===== src/rtl/mips_pkg.sv =====
// Shared encodings for the multi-cycle MIPS controller: FSM states, opcode/funct
// fields, ALU operation codes and datapath mux selects.
package mips_pkg;

    typedef enum logic [3:0] {
        ST_FETCH    = 4'd0,
        ST_DECODE   = 4'd1,
        ST_EXEC     = 4'd2,
        ST_R_WB     = 4'd3,
        ST_MEM_ADDR = 4'd4,
        ST_MEM_RD   = 4'd5,
        ST_MEM_WB   = 4'd6,
        ST_MEM_WR   = 4'd7,
        ST_BRANCH   = 4'd8,
        ST_ADDI_EX  = 4'd9,
        ST_ADDI_WB  = 4'd10,
        ST_JUMP     = 4'd11,
        ST_ERR      = 4'd12
    } state_e;

    typedef enum logic [1:0] {
        ALU_MODE_ADD   = 2'd0,
        ALU_MODE_SUB   = 2'd1,
        ALU_MODE_FUNCT = 2'd2
    } alu_mode_e;

    localparam logic [5:0] OP_RTYPE = 6'b000000;
    localparam logic [5:0] OP_LW    = 6'b100011;
    localparam logic [5:0] OP_SW    = 6'b101011;
    localparam logic [5:0] OP_BEQ   = 6'b000100;
    localparam logic [5:0] OP_ADDI  = 6'b001000;
    localparam logic [5:0] OP_J     = 6'b000010;

    localparam logic [5:0] FN_ADD = 6'b100000;
    localparam logic [5:0] FN_SUB = 6'b100010;
    localparam logic [5:0] FN_AND = 6'b100100;
    localparam logic [5:0] FN_OR  = 6'b100101;
    localparam logic [5:0] FN_SLT = 6'b101010;

    localparam logic [2:0] ALU_ADD = 3'b010;
    localparam logic [2:0] ALU_SUB = 3'b110;
    localparam logic [2:0] ALU_AND = 3'b000;
    localparam logic [2:0] ALU_OR  = 3'b001;
    localparam logic [2:0] ALU_SLT = 3'b111;

    localparam logic [1:0] SRCB_RT     = 2'b00;
    localparam logic [1:0] SRCB_FOUR   = 2'b01;
    localparam logic [1:0] SRCB_IMM    = 2'b10;
    localparam logic [1:0] SRCB_IMM_SH = 2'b11;

    localparam logic [1:0] PCSRC_ALU    = 2'b00;
    localparam logic [1:0] PCSRC_ALUOUT = 2'b01;
    localparam logic [1:0] PCSRC_JUMP   = 2'b10;

endpackage


===== src/rtl/mips_alu_decode.sv =====
// Combinational ALU-control decode: the FSM picks add, sub or "follow funct";
// funct_valid flags whether an R-type funct is one we implement.
module mips_alu_decode
    import mips_pkg::*;
#(
    parameter int FUNCT_W   = 6,
    parameter int ALUCTRL_W = 3
) (
    input  alu_mode_e            alu_mode,
    input  logic [FUNCT_W-1:0]   funct,
    output logic [ALUCTRL_W-1:0] alu_ctrl,
    output logic                 funct_valid
);

    always_comb begin
        alu_ctrl    = ALUCTRL_W'(ALU_ADD);
        funct_valid = 1'b0;
        case (alu_mode)
            ALU_MODE_SUB: alu_ctrl = ALUCTRL_W'(ALU_SUB);
            ALU_MODE_FUNCT: begin
                funct_valid = 1'b1;
                case (funct)
                    FN_ADD:  alu_ctrl = ALUCTRL_W'(ALU_ADD);
                    FN_SUB:  alu_ctrl = ALUCTRL_W'(ALU_SUB);
                    FN_AND:  alu_ctrl = ALUCTRL_W'(ALU_AND);
                    FN_OR:   alu_ctrl = ALUCTRL_W'(ALU_OR);
                    FN_SLT:  alu_ctrl = ALUCTRL_W'(ALU_SLT);
                    default: funct_valid = 1'b0;
                endcase
            end
            default: ;
        endcase
    end

endmodule


===== src/rtl/mips_multicycle_ctrl.sv =====
// Multi-cycle MIPS main control FSM: sequences fetch/decode/execute/memory/writeback,
// stalls on mem_ready, and latches sticky illegal-opcode and memory-timeout flags.
module mips_multicycle_ctrl
    import mips_pkg::*;
#(
    parameter int OPCODE_W    = 6,
    parameter int FUNCT_W     = 6,
    parameter int ALUCTRL_W   = 3,
    parameter int TIMEOUT_CYC = 16
) (
    input  logic                 clk,
    input  logic                 rst,
    input  logic [OPCODE_W-1:0]  opcode,
    input  logic [FUNCT_W-1:0]   funct,
    input  logic                 mem_ready,
    output logic                 pc_write,
    output logic                 pc_write_cond,
    output logic                 iord,
    output logic                 mem_read,
    output logic                 mem_write,
    output logic                 ir_write,
    output logic                 reg_dst,
    output logic                 mem_to_reg,
    output logic                 reg_write,
    output logic                 alu_src_a,
    output logic [1:0]           alu_src_b,
    output logic [1:0]           pc_source,
    output logic [ALUCTRL_W-1:0] alu_ctrl,
    output logic [3:0]           state_o,
    output logic                 illegal_op,
    output logic                 timeout
);

    localparam int CNT_W = $clog2(TIMEOUT_CYC);

    state_e           state, state_next;
    logic [CNT_W-1:0] wait_cnt, wait_cnt_next;
    logic             illegal_next, timeout_next;
    logic             in_wait, wait_expired;
    logic             funct_valid;
    alu_mode_e        alu_mode;

    // Memory handshake: mem_read/mem_write stay high in their state until the
    // cycle mem_ready=1 is sampled; that cycle completes the transfer and advances.
    assign in_wait      = state inside {ST_FETCH, ST_MEM_RD, ST_MEM_WR};
    assign wait_expired = in_wait && !mem_ready && (wait_cnt == CNT_W'(TIMEOUT_CYC - 1));
    assign state_o      = state;

    mips_alu_decode #(
        .FUNCT_W   (FUNCT_W),
        .ALUCTRL_W (ALUCTRL_W)
    ) u_alu_decode (
        .alu_mode    (alu_mode),
        .funct       (funct),
        .alu_ctrl    (alu_ctrl),
        .funct_valid (funct_valid)
    );

    always_ff @(posedge clk) begin
        if (rst) begin
            state      <= ST_FETCH;
            wait_cnt   <= '0;
            illegal_op <= 1'b0;
            timeout    <= 1'b0;
        end else begin
            state      <= state_next;
            wait_cnt   <= wait_cnt_next;
            illegal_op <= illegal_next;
            timeout    <= timeout_next;
        end
    end

    always_comb begin
        state_next    = state;
        illegal_next  = illegal_op;
        timeout_next  = timeout;
        wait_cnt_next = (in_wait && !mem_ready && !wait_expired) ? wait_cnt + 1'b1 : '0;
        pc_write      = 1'b0;
        pc_write_cond = 1'b0;
        iord          = 1'b0;
        mem_read      = 1'b0;
        mem_write     = 1'b0;
        ir_write      = 1'b0;
        reg_dst       = 1'b0;
        mem_to_reg    = 1'b0;
        reg_write     = 1'b0;
        alu_src_a     = 1'b0;
        alu_src_b     = SRCB_RT;
        pc_source     = PCSRC_ALU;
        alu_mode      = ALU_MODE_ADD;

        case (state)
            ST_FETCH: begin
                mem_read  = 1'b1;
                alu_src_b = SRCB_FOUR;
                if (mem_ready) begin
                    ir_write   = 1'b1;
                    pc_write   = 1'b1;
                    state_next = ST_DECODE;
                end
            end
            ST_DECODE: begin
                alu_src_b = SRCB_IMM_SH;
                case (opcode)
                    OP_RTYPE:     state_next = ST_EXEC;
                    OP_LW, OP_SW: state_next = ST_MEM_ADDR;
                    OP_BEQ:       state_next = ST_BRANCH;
                    OP_ADDI:      state_next = ST_ADDI_EX;
                    OP_J:         state_next = ST_JUMP;
                    default: begin
                        state_next   = ST_ERR;
                        illegal_next = 1'b1;
                    end
                endcase
            end
            ST_EXEC: begin
                alu_src_a = 1'b1;
                alu_mode  = ALU_MODE_FUNCT;
                if (funct_valid) begin
                    state_next = ST_R_WB;
                end else begin
                    state_next   = ST_ERR;
                    illegal_next = 1'b1;
                end
            end
            ST_R_WB: begin
                reg_dst    = 1'b1;
                reg_write  = 1'b1;
                state_next = ST_FETCH;
            end
            ST_MEM_ADDR: begin
                alu_src_a  = 1'b1;
                alu_src_b  = SRCB_IMM;
                state_next = (opcode == OP_LW) ? ST_MEM_RD : ST_MEM_WR;
            end
            ST_MEM_RD: begin
                iord     = 1'b1;
                mem_read = 1'b1;
                if (mem_ready) state_next = ST_MEM_WB;
            end
            ST_MEM_WB: begin
                mem_to_reg = 1'b1;
                reg_write  = 1'b1;
                state_next = ST_FETCH;
            end
            ST_MEM_WR: begin
                iord      = 1'b1;
                mem_write = 1'b1;
                if (mem_ready) state_next = ST_FETCH;
            end
            ST_BRANCH: begin
                alu_src_a     = 1'b1;
                alu_mode      = ALU_MODE_SUB;
                pc_write_cond = 1'b1;
                pc_source     = PCSRC_ALUOUT;
                state_next    = ST_FETCH;
            end
            ST_ADDI_EX: begin
                alu_src_a  = 1'b1;
                alu_src_b  = SRCB_IMM;
                state_next = ST_ADDI_WB;
            end
            ST_ADDI_WB: begin
                reg_write  = 1'b1;
                state_next = ST_FETCH;
            end
            ST_JUMP: begin
                pc_write   = 1'b1;
                pc_source  = PCSRC_JUMP;
                state_next = ST_FETCH;
            end
            default: ;
        endcase

        // Timeout only fires when mem_ready is low, so a late ready still advances normally.
        if (wait_expired) begin
            state_next   = ST_ERR;
            timeout_next = 1'b1;
        end

        if (rst) begin
            pc_write      = 1'b0;
            pc_write_cond = 1'b0;
            iord          = 1'b0;
            mem_read      = 1'b0;
            mem_write     = 1'b0;
            ir_write      = 1'b0;
            reg_dst       = 1'b0;
            mem_to_reg    = 1'b0;
            reg_write     = 1'b0;
            alu_src_a     = 1'b0;
            alu_src_b     = SRCB_RT;
            pc_source     = PCSRC_ALU;
            alu_mode      = ALU_MODE_ADD;
        end
    end

endmodule

===== config.mk =====
export PLATFORM = ihp-sg13g2
export DESIGN_NAME = mips_multicycle_ctrl
export DESIGN_NICKNAME = d
export VERILOG_FILES = /design/src/rtl/mips_pkg.sv /design/src/rtl/mips_alu_decode.sv /design/src/rtl/mips_multicycle_ctrl.sv
export SDC_FILE = /design/constraint.sdc
export NUM_CORES = 1
export LEC_CHECK = 0
export BUFFER_PORTS_ARGS = -buffer_cell sg13g2_buf_2
export CAP_MARGIN = 40
export CELL_PAD_IN_SITES_DETAIL_PLACEMENT = 0
export CELL_PAD_IN_SITES_GLOBAL_PLACEMENT = 1
export CORE_MARGIN = 20
export CORE_UTILIZATION = 40
export DETAILED_ROUTE_END_ITERATION = 10
export GPL_TIMING_DRIVEN = 0
export HOLD_SLACK_MARGIN = 0.12
export PLACE_DENSITY_LB_ADDON = 0.1
export SETUP_SLACK_MARGIN = 0.15
export SKIP_CTS_REPAIR_TIMING = 1
export SLEW_MARGIN = 10
export SYNTH_ARGS = -nofsm -noshare
export SYNTH_HDL_FRONTEND = slang
export SYNTH_HIERARCHICAL = 1
export SYNTH_SLANG_ARGS = --single-unit

===== constraint.sdc =====
create_clock -name clk -period 4 [get_ports clk]
set_input_delay 0.6 -clock clk [delete_from_list [all_inputs] [get_ports clk]]
set_output_delay 0.6 -clock clk [all_outputs]
set_load 0.05 [all_outputs]

==> impl_metrics.env, run 1 <==
export IMPL_p_per_area_mw_per_mm2=269
export IMPL_seq_area_um2=490
export IMPL_power_leakage_uw=0.117
export IMPL_worst_pin_slew_ps=225
export IMPL_rrSetupSlack_ps=1880
export IMPL_hold_viol_final=0
export IMPL_ys_seq_area_share_pct=28.2
export IMPL_tns_ps=0
export IMPL_antenna_found_initial=0
export IMPL_ios=38
export IMPL_fin_nets=215
export IMPL_syn_to_final_growth_pct=27.1
export IMPL_critPathMaxFanout=8
export IMPL_hold_depth=2
export IMPL_wl_metal3_um=1860
export IMPL_taps=0
export IMPL_first_global_vias=1078
export IMPL_synth_seq_cells=10
export IMPL_slowest_stage="dfrbpq_1"
export IMPL_clk_pin_slew_ps=60
export IMPL_drt_metal2_wl_um=2240
export IMPL_ir_worst_vdd_mv=2.00
export IMPL_slew_headroom_pct=91.0
export IMPL_place_area_mm2=0.00218
export IMPL_detail_route_antenna_nets=0
export IMPL_cpMostUsedCell="buf_2"
export IMPL_final_cells=198
export IMPL_dp_hpwl_um=3510
export IMPL_holdPathEnd="timeout"
export IMPL_route_detailed_drc=0
export IMPL_yosys_area_top_type="dfrbpq_1"
export IMPL_r2r_start="state_o[1]"
export IMPL_post_synth_top_count_cell="nor2_1"
export IMPL_grt_max_degree=9
export IMPL_cts_max_path_buffers=2
export IMPL_grt_first_pass_wirelength_um=6800
export IMPL_finClkSkew_ps=9.14
export IMPL_vias=1064
export IMPL_dieWidth_um=106
export IMPL_clockRootBuffer="buf_2"
export IMPL_core_area_mm2=0.00398
export IMPL_fmax_mhz=431
export IMPL_path_buf_inv=3
export IMPL_topRoutingLayerUsed="Metal4"
export IMPL_fin_crit_ps=2320
export IMPL_first_pass_iters=4
export IMPL_initial_core_util_pct=43.8
export IMPL_wl_metal4_um=49
export IMPL_start_kind="flip-flop"
export IMPL_synth_top_area_share_pct=28.2
export IMPL_post_drt_wl_per_cell_um=21.0
export IMPL_clk_latency_ps=160
export IMPL_path_class="flip-flop to primary output"
export IMPL_fillers=259
export IMPL_grt_overflow_total=0
export IMPL_rsz0062_at_grt="no"
export IMPL_drive_gt1_share_pct=23.7
export IMPL_die_h_um=106
export IMPL_end_kind="primary output"
export IMPL_ys_warn_count=4
export IMPL_synth_common_cells="nor2_1, nor3_1, o21ai_1"
export IMPL_synth_ff_type="dfrbpq_1"
export IMPL_drv_fanout=0
export IMPL_clock_sinks=10
export IMPL_r2r_cells=12
export IMPL_cts_tree="built"
export IMPL_critPathTopFamily="simple AND/OR/NAND/NOR gates"
export IMPL_hold_ws_ps=283
export IMPL_status="finished clean"
export IMPL_fin_area_mm2=0.00221
export IMPL_post_route_util_pct=55.6
export IMPL_reg2reg_to="state_o[1]"
export IMPL_die_area_mm2=0.0112
export IMPL_hp_start="timeout"
export IMPL_dpl_cell_count=195
export IMPL_syn_area_mm2=0.00174
export IMPL_setup_viol_count_final=0
export IMPL_drtIter0Drc=53
export IMPL_cts_htree_levels=1
export IMPL_port_buffers=37
export IMPL_crit_required_ps=3400
export IMPL_avgSynthCellArea_um2=12.2
export IMPL_grtUsageTotal_pct=5.44
export IMPL_synth_area_leaders="dfrbpq_1, nor2_1, nor3_1"
export IMPL_cts_made_buffers=3
export IMPL_finalWirelength_um=4150
export IMPL_drv_slew=0
export IMPL_multi_input_area_mm2=0.00109
export IMPL_place_gp_congestion=0.508
export IMPL_diodes=0
export IMPL_rows=16
export IMPL_slowest_delay_ps=260
export IMPL_viasPerCell=5.37
export IMPL_drv_cap=0
export IMPL_ys_types=30
export IMPL_crit_path_cell_trace="buf_2, buf_1, nor2b_1, nand2b_1, nor3_1, nand4_1, o21ai_1, buf_2"
export IMPL_min_path_type="flip-flop to flip-flop"
export IMPL_cp_arrival_ps=1720
export IMPL_syn_inst=143
export IMPL_finalCritPeriodShare_pct=58.1
-- report_power, final --
| part | total, µW | internal, µW | switching, µW |
|---|---|---|---|
| Clock | 34.9 | 14.9 | 19.9 |
| Combinational | 376 | 140 | 236 |
| Sequential | 184 | 167 | 16.9 |
| Total | 595 | 322 | 273 |
-- worst max-delay path by stage --
stage,slack [ps],depth (start not counted),end,startpoint
after CTS,1660,8,alu_ctrl[2],state_o[1]
after global routing,1430,8,alu_ctrl[2],state_o[1]
after floorplan,1750,5,alu_ctrl[2],rst
after detailed placement,1750,8,alu_ctrl[2],rst
after global placement,1780,7,alu_ctrl[2],rst
final,1680,8,alu_ctrl[2],state_o[1]
-- layout make-up --
cell class	instances	share of cell area (%)
tie cells	10	3.28
inverters	8	1.97
clock buffers	3	1.23
multi-input cells	116	49.4
plain buffers	8	4.84
repair buffers	43	17.1
flip-flops and latches	10	22.1
-- worst reg2reg max path, stage delays in order, from the launching register on --
cell	delay, ps
dfrbpq_1	260
buf_2	130
buf_1	160
nor2b_1	180
nand2b_1	140
nor3_1	150
nand4_1	240
nor3_1	200
and2_1	130
o21ai_1	70
o21ai_1	90
nor3_1	80
a221oi_1	150
-- registers in the layout (all words and copies together), names as in the netlist --
| signal | count |
|---|---|
| state_o | 4 |
| wait_cnt | 4 |
| illegal_op | 1 |
| timeout | 1 |
-- stage by stage --
stage	power, µW	worst slack (ps)
floorplan	465	1750
global placement	552	1780
detailed placement	562	1750
CTS	599	1660
global route	638	1430
finish	595	1680
-- cell families (layout without fill, tap and decap cells) --
| kind of cell | count (synthesis) | in the layout | synth area share (%) |
|---|---|---|---|
| buffers and inverters | 16 | 62 | 8.66 |
| AND/OR/NAND/NOR | 83 | 83 | 41.9 |
| flip-flops | 10 | 10 | 28.2 |
| XOR/XNOR | 5 | 5 | 4.17 |
| other | 1 | 10 | 0.417 |
| multiplexers | 1 | 1 | 1.04 |
| AO/OA/AOI/OAI | 27 | 27 | 15.6 |
-- metal layers --
layer,vias up,GRT usage (%)
Metal3,10,8.26
Metal4,0,0
Metal1,594,-
Metal5,-,0
Metal2,460,14.3
-- cells in the final DEF, fill, tap and decap left out, drive strengths merged --
cell type,n
xnor2,1
nor4,3
xor2,4
nand4,1
nand3b,1
a21o,2
nor2,22
and3,2
buf,54
a221oi,3
or2,4
nand2b,7
nand2,9
inv,8
dfrbpq,10
nand3,6
a21oi,9
nor3,14
a22oi,2
and2,3
tiehi,10
mux2,1
nor2b,11
o21ai,11
Note: power is estimated with default switching activity, not from simulation.
==> run 2, diff against run 1 <==
CORE_UTILIZATION = 34   (was 40)
clock period = 2.01 ns   (was 4 ns; I/O delays follow)
==> run 2 against run 1 <==
Net effect: register-to-register slack got worse by 1600 ps; largest cell class unchanged; die area grew 11%; flip-flop and latch count stayed put; wire length rose by 5.9%; clock power grew to 2.7 times the previous value; combinational power is 110% higher.
==> impl_metrics.env, run 2 (same netlist as run 1, synthesis figures left out) <==
export IMPL_r2r_start="state_o[2]"
export IMPL_post_drt_wl_per_cell_um=21.9
export IMPL_ios=38
export IMPL_viasPerCell=5.50
export IMPL_clk_pin_slew_ps=40
export IMPL_finalWirelength_um=4390
export IMPL_vias=1105
export IMPL_antenna_found_initial=0
export IMPL_wl_metal4_um=56
export IMPL_rrSetupSlack_ps=260
export IMPL_power_leakage_uw=0.167
export IMPL_drv_slew=0
export IMPL_rows=18
export IMPL_setup_viol_count_final=0
export IMPL_grtUsageTotal_pct=4.73
export IMPL_critPathMaxFanout=8
export IMPL_tns_ps=0
export IMPL_final_cell_mix="buf_2, nor2_1, nor3_1, o21ai_1, tiehi"
export IMPL_die_h_um=112
export IMPL_port_buffers=37
export IMPL_cts_tree="built"
export IMPL_route_detailed_drc=0
export IMPL_grt_overflow_total=0
export IMPL_reg2reg_to="state_o[1]"
export IMPL_drive_gt1_share_pct=29.4
export IMPL_hold_viol_final=0
export IMPL_hp_start="timeout"
export IMPL_clock_sinks=10
export IMPL_path_class="flip-flop to primary output"
export IMPL_initial_core_util_pct=36.0
export IMPL_slew_headroom_pct=91.9
export IMPL_grt_first_pass_wirelength_um=6700
export IMPL_final_cells=201
export IMPL_worst_pin_slew_ps=204
export IMPL_diodes=0
export IMPL_drt_metal2_wl_um=2430
export IMPL_first_pass_iters=4
export IMPL_cts_made_buffers=3
export IMPL_grt_max_degree=9
export IMPL_r2r_cells=13
export IMPL_hold_depth=2
export IMPL_crit_required_ps=1710
export IMPL_finClkSkew_ps=1.54
export IMPL_drtIter0Drc=61
export IMPL_holdPathEnd="timeout"
export IMPL_fmax_mhz=565
export IMPL_drv_cap=0
export IMPL_fin_nets=218
export IMPL_cts_max_path_buffers=2
export IMPL_taps=0
export IMPL_detail_route_antenna_nets=0
export IMPL_dieWidth_um=112
export IMPL_drv_fanout=0
export IMPL_clk_latency_ps=160
export IMPL_status="finished clean"
export IMPL_end_kind="primary output"
export IMPL_cts_htree_levels=1
export IMPL_cp_arrival_ps=1470
export IMPL_core_area_mm2=0.00483
export IMPL_place_gp_congestion=0.522
export IMPL_start_kind="flip-flop"
export IMPL_dp_hpwl_um=3610
export IMPL_finalCritPeriodShare_pct=88.1
export IMPL_first_global_vias=1091
export IMPL_wl_metal3_um=1910
export IMPL_dpl_cell_count=195
export IMPL_ir_worst_vdd_mv=5.52
export IMPL_die_area_mm2=0.0124
export IMPL_min_path_type="flip-flop to flip-flop"
export IMPL_fin_crit_ps=1770
export IMPL_syn_to_final_growth_pct=31.8
export IMPL_clockRootBuffer="buf_4"
export IMPL_p_per_area_mw_per_mm2=547
export IMPL_rsz0062_at_grt="no"
export IMPL_mostFrequentLayoutCell="buf_2"
run 2: cell types whose count changed in the layout (fill, tap and decap cells not counted):
| cell | change |
|---|---|
| nand2b_1 | -1 |
| nor2b_2 | +1 |
| buf_1 | -3 |
| buf_2 | +2 |
| buf_4 | +4 |
| dfrbpq_2 | +2 |
| nor3_1 | -2 |
| nor3_2 | +2 |
| nand2b_2 | +1 |
| nor2b_1 | -1 |
| dfrbpq_1 | -2 |
run 2: metal layers:
layer	up-vias	GRT usage, %	share of wire [%]
Metal4	0	0	1.3
Metal3	14	7.30	43
Metal2	490	12.3	55
Metal5	-	0	0
Metal1	601	-	-
run 2: final cells by class:
| cell class | count | area [µm²] |
|---|---|---|
| multi-input combinational | 116 | 1120 |
| buffer | 8 | 107 |
| sequential | 10 | 494 |
| fill | 313 | 2540 |
| inverter | 8 | 43.5 |
| timing repair buffer | 46 | 417 |
| tie | 10 | 72.6 |
| clock buffer | 3 | 43.5 |
run 2: stage by stage:
step | power (µW) | worst slack, ps | area, µm² | hold slack [ps] | utilization (%)
finish | 1250 | 239 | 2290 | 289 | 47.4
global route | 1330 | 119 | 2290 | 308 | 47.4
CTS | 1230 | -103 | 2230 | 290 | 46.1
detailed placement | 1130 | -62.2 | 2180 | 276 | 45.2
global placement | 1110 | 27.6 | 2140 | 276 | 44.3
floorplan | 926 | 150 | 1810 | 269 | -
run 2: how the worst max path moves through the flow:
stage,depth (start not counted),from,slack [ps],end
after CTS,12,state_o[1],-100,state_o[1]
after global routing,13,state_o[2],120,state_o[3]
after global placement,11,state_o[1],30,state_o[1]
after floorplan,6,state_o[1],150,alu_ctrl[2]
after detailed placement,12,state_o[1],-60,state_o[1]
final,10,state_o[2],240,alu_ctrl[0]
run 2: power by group:
| group | internal, µW | switching [µW] |
|---|---|---|
| clock network | 54.7 | 40.4 |
| logic | 299 | 488 |
| registers | 337 | 34.8 |
| total | 691 | 564 |
run 2: critical path, cell delays in order (launching register included):
cell      delay (ps)
dfrbpq_1         220
buf_16            90
buf_2            110
buf_1            110
buf_2            130
nor3_2           120
nand4_1          100
buf_2            120
buf_1             70
a21oi_1           70
buf_2            160
==> run 3, diff against run 2 <==
CORE_UTILIZATION = 30   (was 34)
clock period = 1.43 ns   (was 2.01 ns; I/O delays follow)
==> run 3 against run 2 <==
Net effect: the run now ends with negative setup slack unresolved; cell area is 26% higher; die area increased by 8.5%; sequential share of layout area is 4.3 points lower; largest cell class unchanged; largest power group unchanged.
==> impl_metrics.env, run 3 (same netlist as run 1, synthesis figures left out) <==
export IMPL_clk_latency_ps=160
export IMPL_r2r_start="state_o[1]"
export IMPL_min_path_type="flip-flop to flip-flop"
export IMPL_antenna_found_initial=0
export IMPL_rrSetupSlack_ps=-220
export IMPL_violations="negative setup slack"
export IMPL_drv_cap=0
export IMPL_finalCritPeriodShare_pct=116
export IMPL_first_global_vias=1146
export IMPL_fillers=347
export IMPL_hold_depth=2
export IMPL_taps=0
export IMPL_fin_nets=236
export IMPL_mostFrequentLayoutCell="buf_2"
export IMPL_finalWirelength_um=4830
export IMPL_die_h_um=116
export IMPL_place_gp_congestion=0.556
export IMPL_fmax_mhz=603
export IMPL_route_detailed_drc=0
export IMPL_clock_sinks=10
export IMPL_drtIter0Drc=64
export IMPL_status="finished with violations"
export IMPL_dp_hpwl_um=3740
export IMPL_vias=1159
export IMPL_finClkSkew_ps=2.03
export IMPL_first_pass_iters=4
export IMPL_syn_to_final_growth_pct=66.0
export IMPL_drv_fanout=0
export IMPL_die_area_mm2=0.0135
export IMPL_viasPerCell=5.27
export IMPL_tns_ps=-1090
export IMPL_crit_required_ps=1220
export IMPL_path_class="input pin to primary output"
export IMPL_critPathMaxFanout=8
export IMPL_initial_core_util_pct=31.9
export IMPL_setup_viol_count_final=7
export IMPL_dpl_cell_count=195
export IMPL_cts_made_buffers=3
export IMPL_fin_crit_ps=1660
export IMPL_cts_tree="built"
export IMPL_core_area_mm2=0.00545
export IMPL_clockRootBuffer="buf_4"
export IMPL_final_cell_mix="buf_2, buf_1, nor2_1"
export IMPL_diodes=0
export IMPL_worst_pin_slew_ps=203
export IMPL_slew_headroom_pct=91.9
export IMPL_cp_startpoint="rst"
export IMPL_clk_pin_slew_ps=40
export IMPL_dieWidth_um=116
export IMPL_post_route_util_pct=53.0
export IMPL_fin_ws_ps=-229
export IMPL_end_kind="primary output"
export IMPL_cp_arrival_ps=1440
export IMPL_cts_htree_levels=1
export IMPL_rows=19
export IMPL_hold_viol_final=0
export IMPL_grtUsageTotal_pct=4.53
export IMPL_grt_max_degree=9
export IMPL_crit_end="alu_ctrl[2]"
export IMPL_power_leakage_uw=0.180
export IMPL_grt_overflow_total=0
export IMPL_p_per_area_mw_per_mm2=779
export IMPL_post_drt_wl_per_cell_um=22.0
export IMPL_port_buffers=37
export IMPL_start_kind="input pin"
export IMPL_grt_first_pass_wirelength_um=7030
export IMPL_reg2reg_to="state_o[1]"
export IMPL_r2r_cells=13
export IMPL_final_cells=220
export IMPL_ios=38
export IMPL_rsz0062_at_grt="yes"
export IMPL_cts_max_path_buffers=2
export IMPL_drive_gt1_share_pct=36.4
export IMPL_drv_slew=0
export IMPL_detail_route_antenna_nets=0
export IMPL_ir_worst_vdd_mv=6.19
[run 3: critical path, cell delays in order]
cell	delay (ps)
buf_2	100
buf_1	150
buf_1	230
nor2_2	100
inv_1	40
nand4_1	110
buf_2	110
buf_1	70
buf_2	80
o21ai_1	90
buf_4	150
[run 3: where the power goes]
part           internal (µW)  switching (µW)  total [µW]
Combinational            785             809        1590
Sequential               478            37.7         515
Clock                   84.6            55.0         140
[run 3: stage by stage]
stage	total power (µW)	hold slack [ps]	worst slack (ps)	instance area (µm²)
3_3_place_gp	1630	276	-349	2220
4_1_cts	1810	288	-562	2320
3_5_place_dp	1660	279	-540	2270
5_1_grt	2370	299	-410	2890
2_1_floorplan	1370	269	-133	1890
6_report	2250	281	-229	2890
[run 3: cell type report]
type                    count  area (µm²)  area share, %
multi-input cells         116        1190           41.1
repair buffers             64         846           29.3
flip-flops and latches     10         497           17.2
plain buffers               8         191           6.60
tie cells                  10        72.6           2.51
clock buffers               4        50.8           1.76
inverters                   8        45.4           1.57
[run 3: how the worst min path moves through the flow]
stage | slack (ps) | startpoint | to
global route | 300 | timeout | timeout
finish | 280 | timeout | timeout
global placement | 280 | timeout | timeout
CTS | 290 | timeout | timeout
detailed placement | 280 | timeout | timeout
floorplan | 270 | wait_cnt[0] | wait_cnt[0]
[run 3: routing by layer]
metal	vias to the layer above	part of all wire [%]	routed length [µm]	track usage [%]
Metal1	635	-	-	-
Metal5	-	0	0	0
Metal4	0	1.1	54	0
Metal3	15	43	2090	7.34
Metal2	509	56	2690	11.2
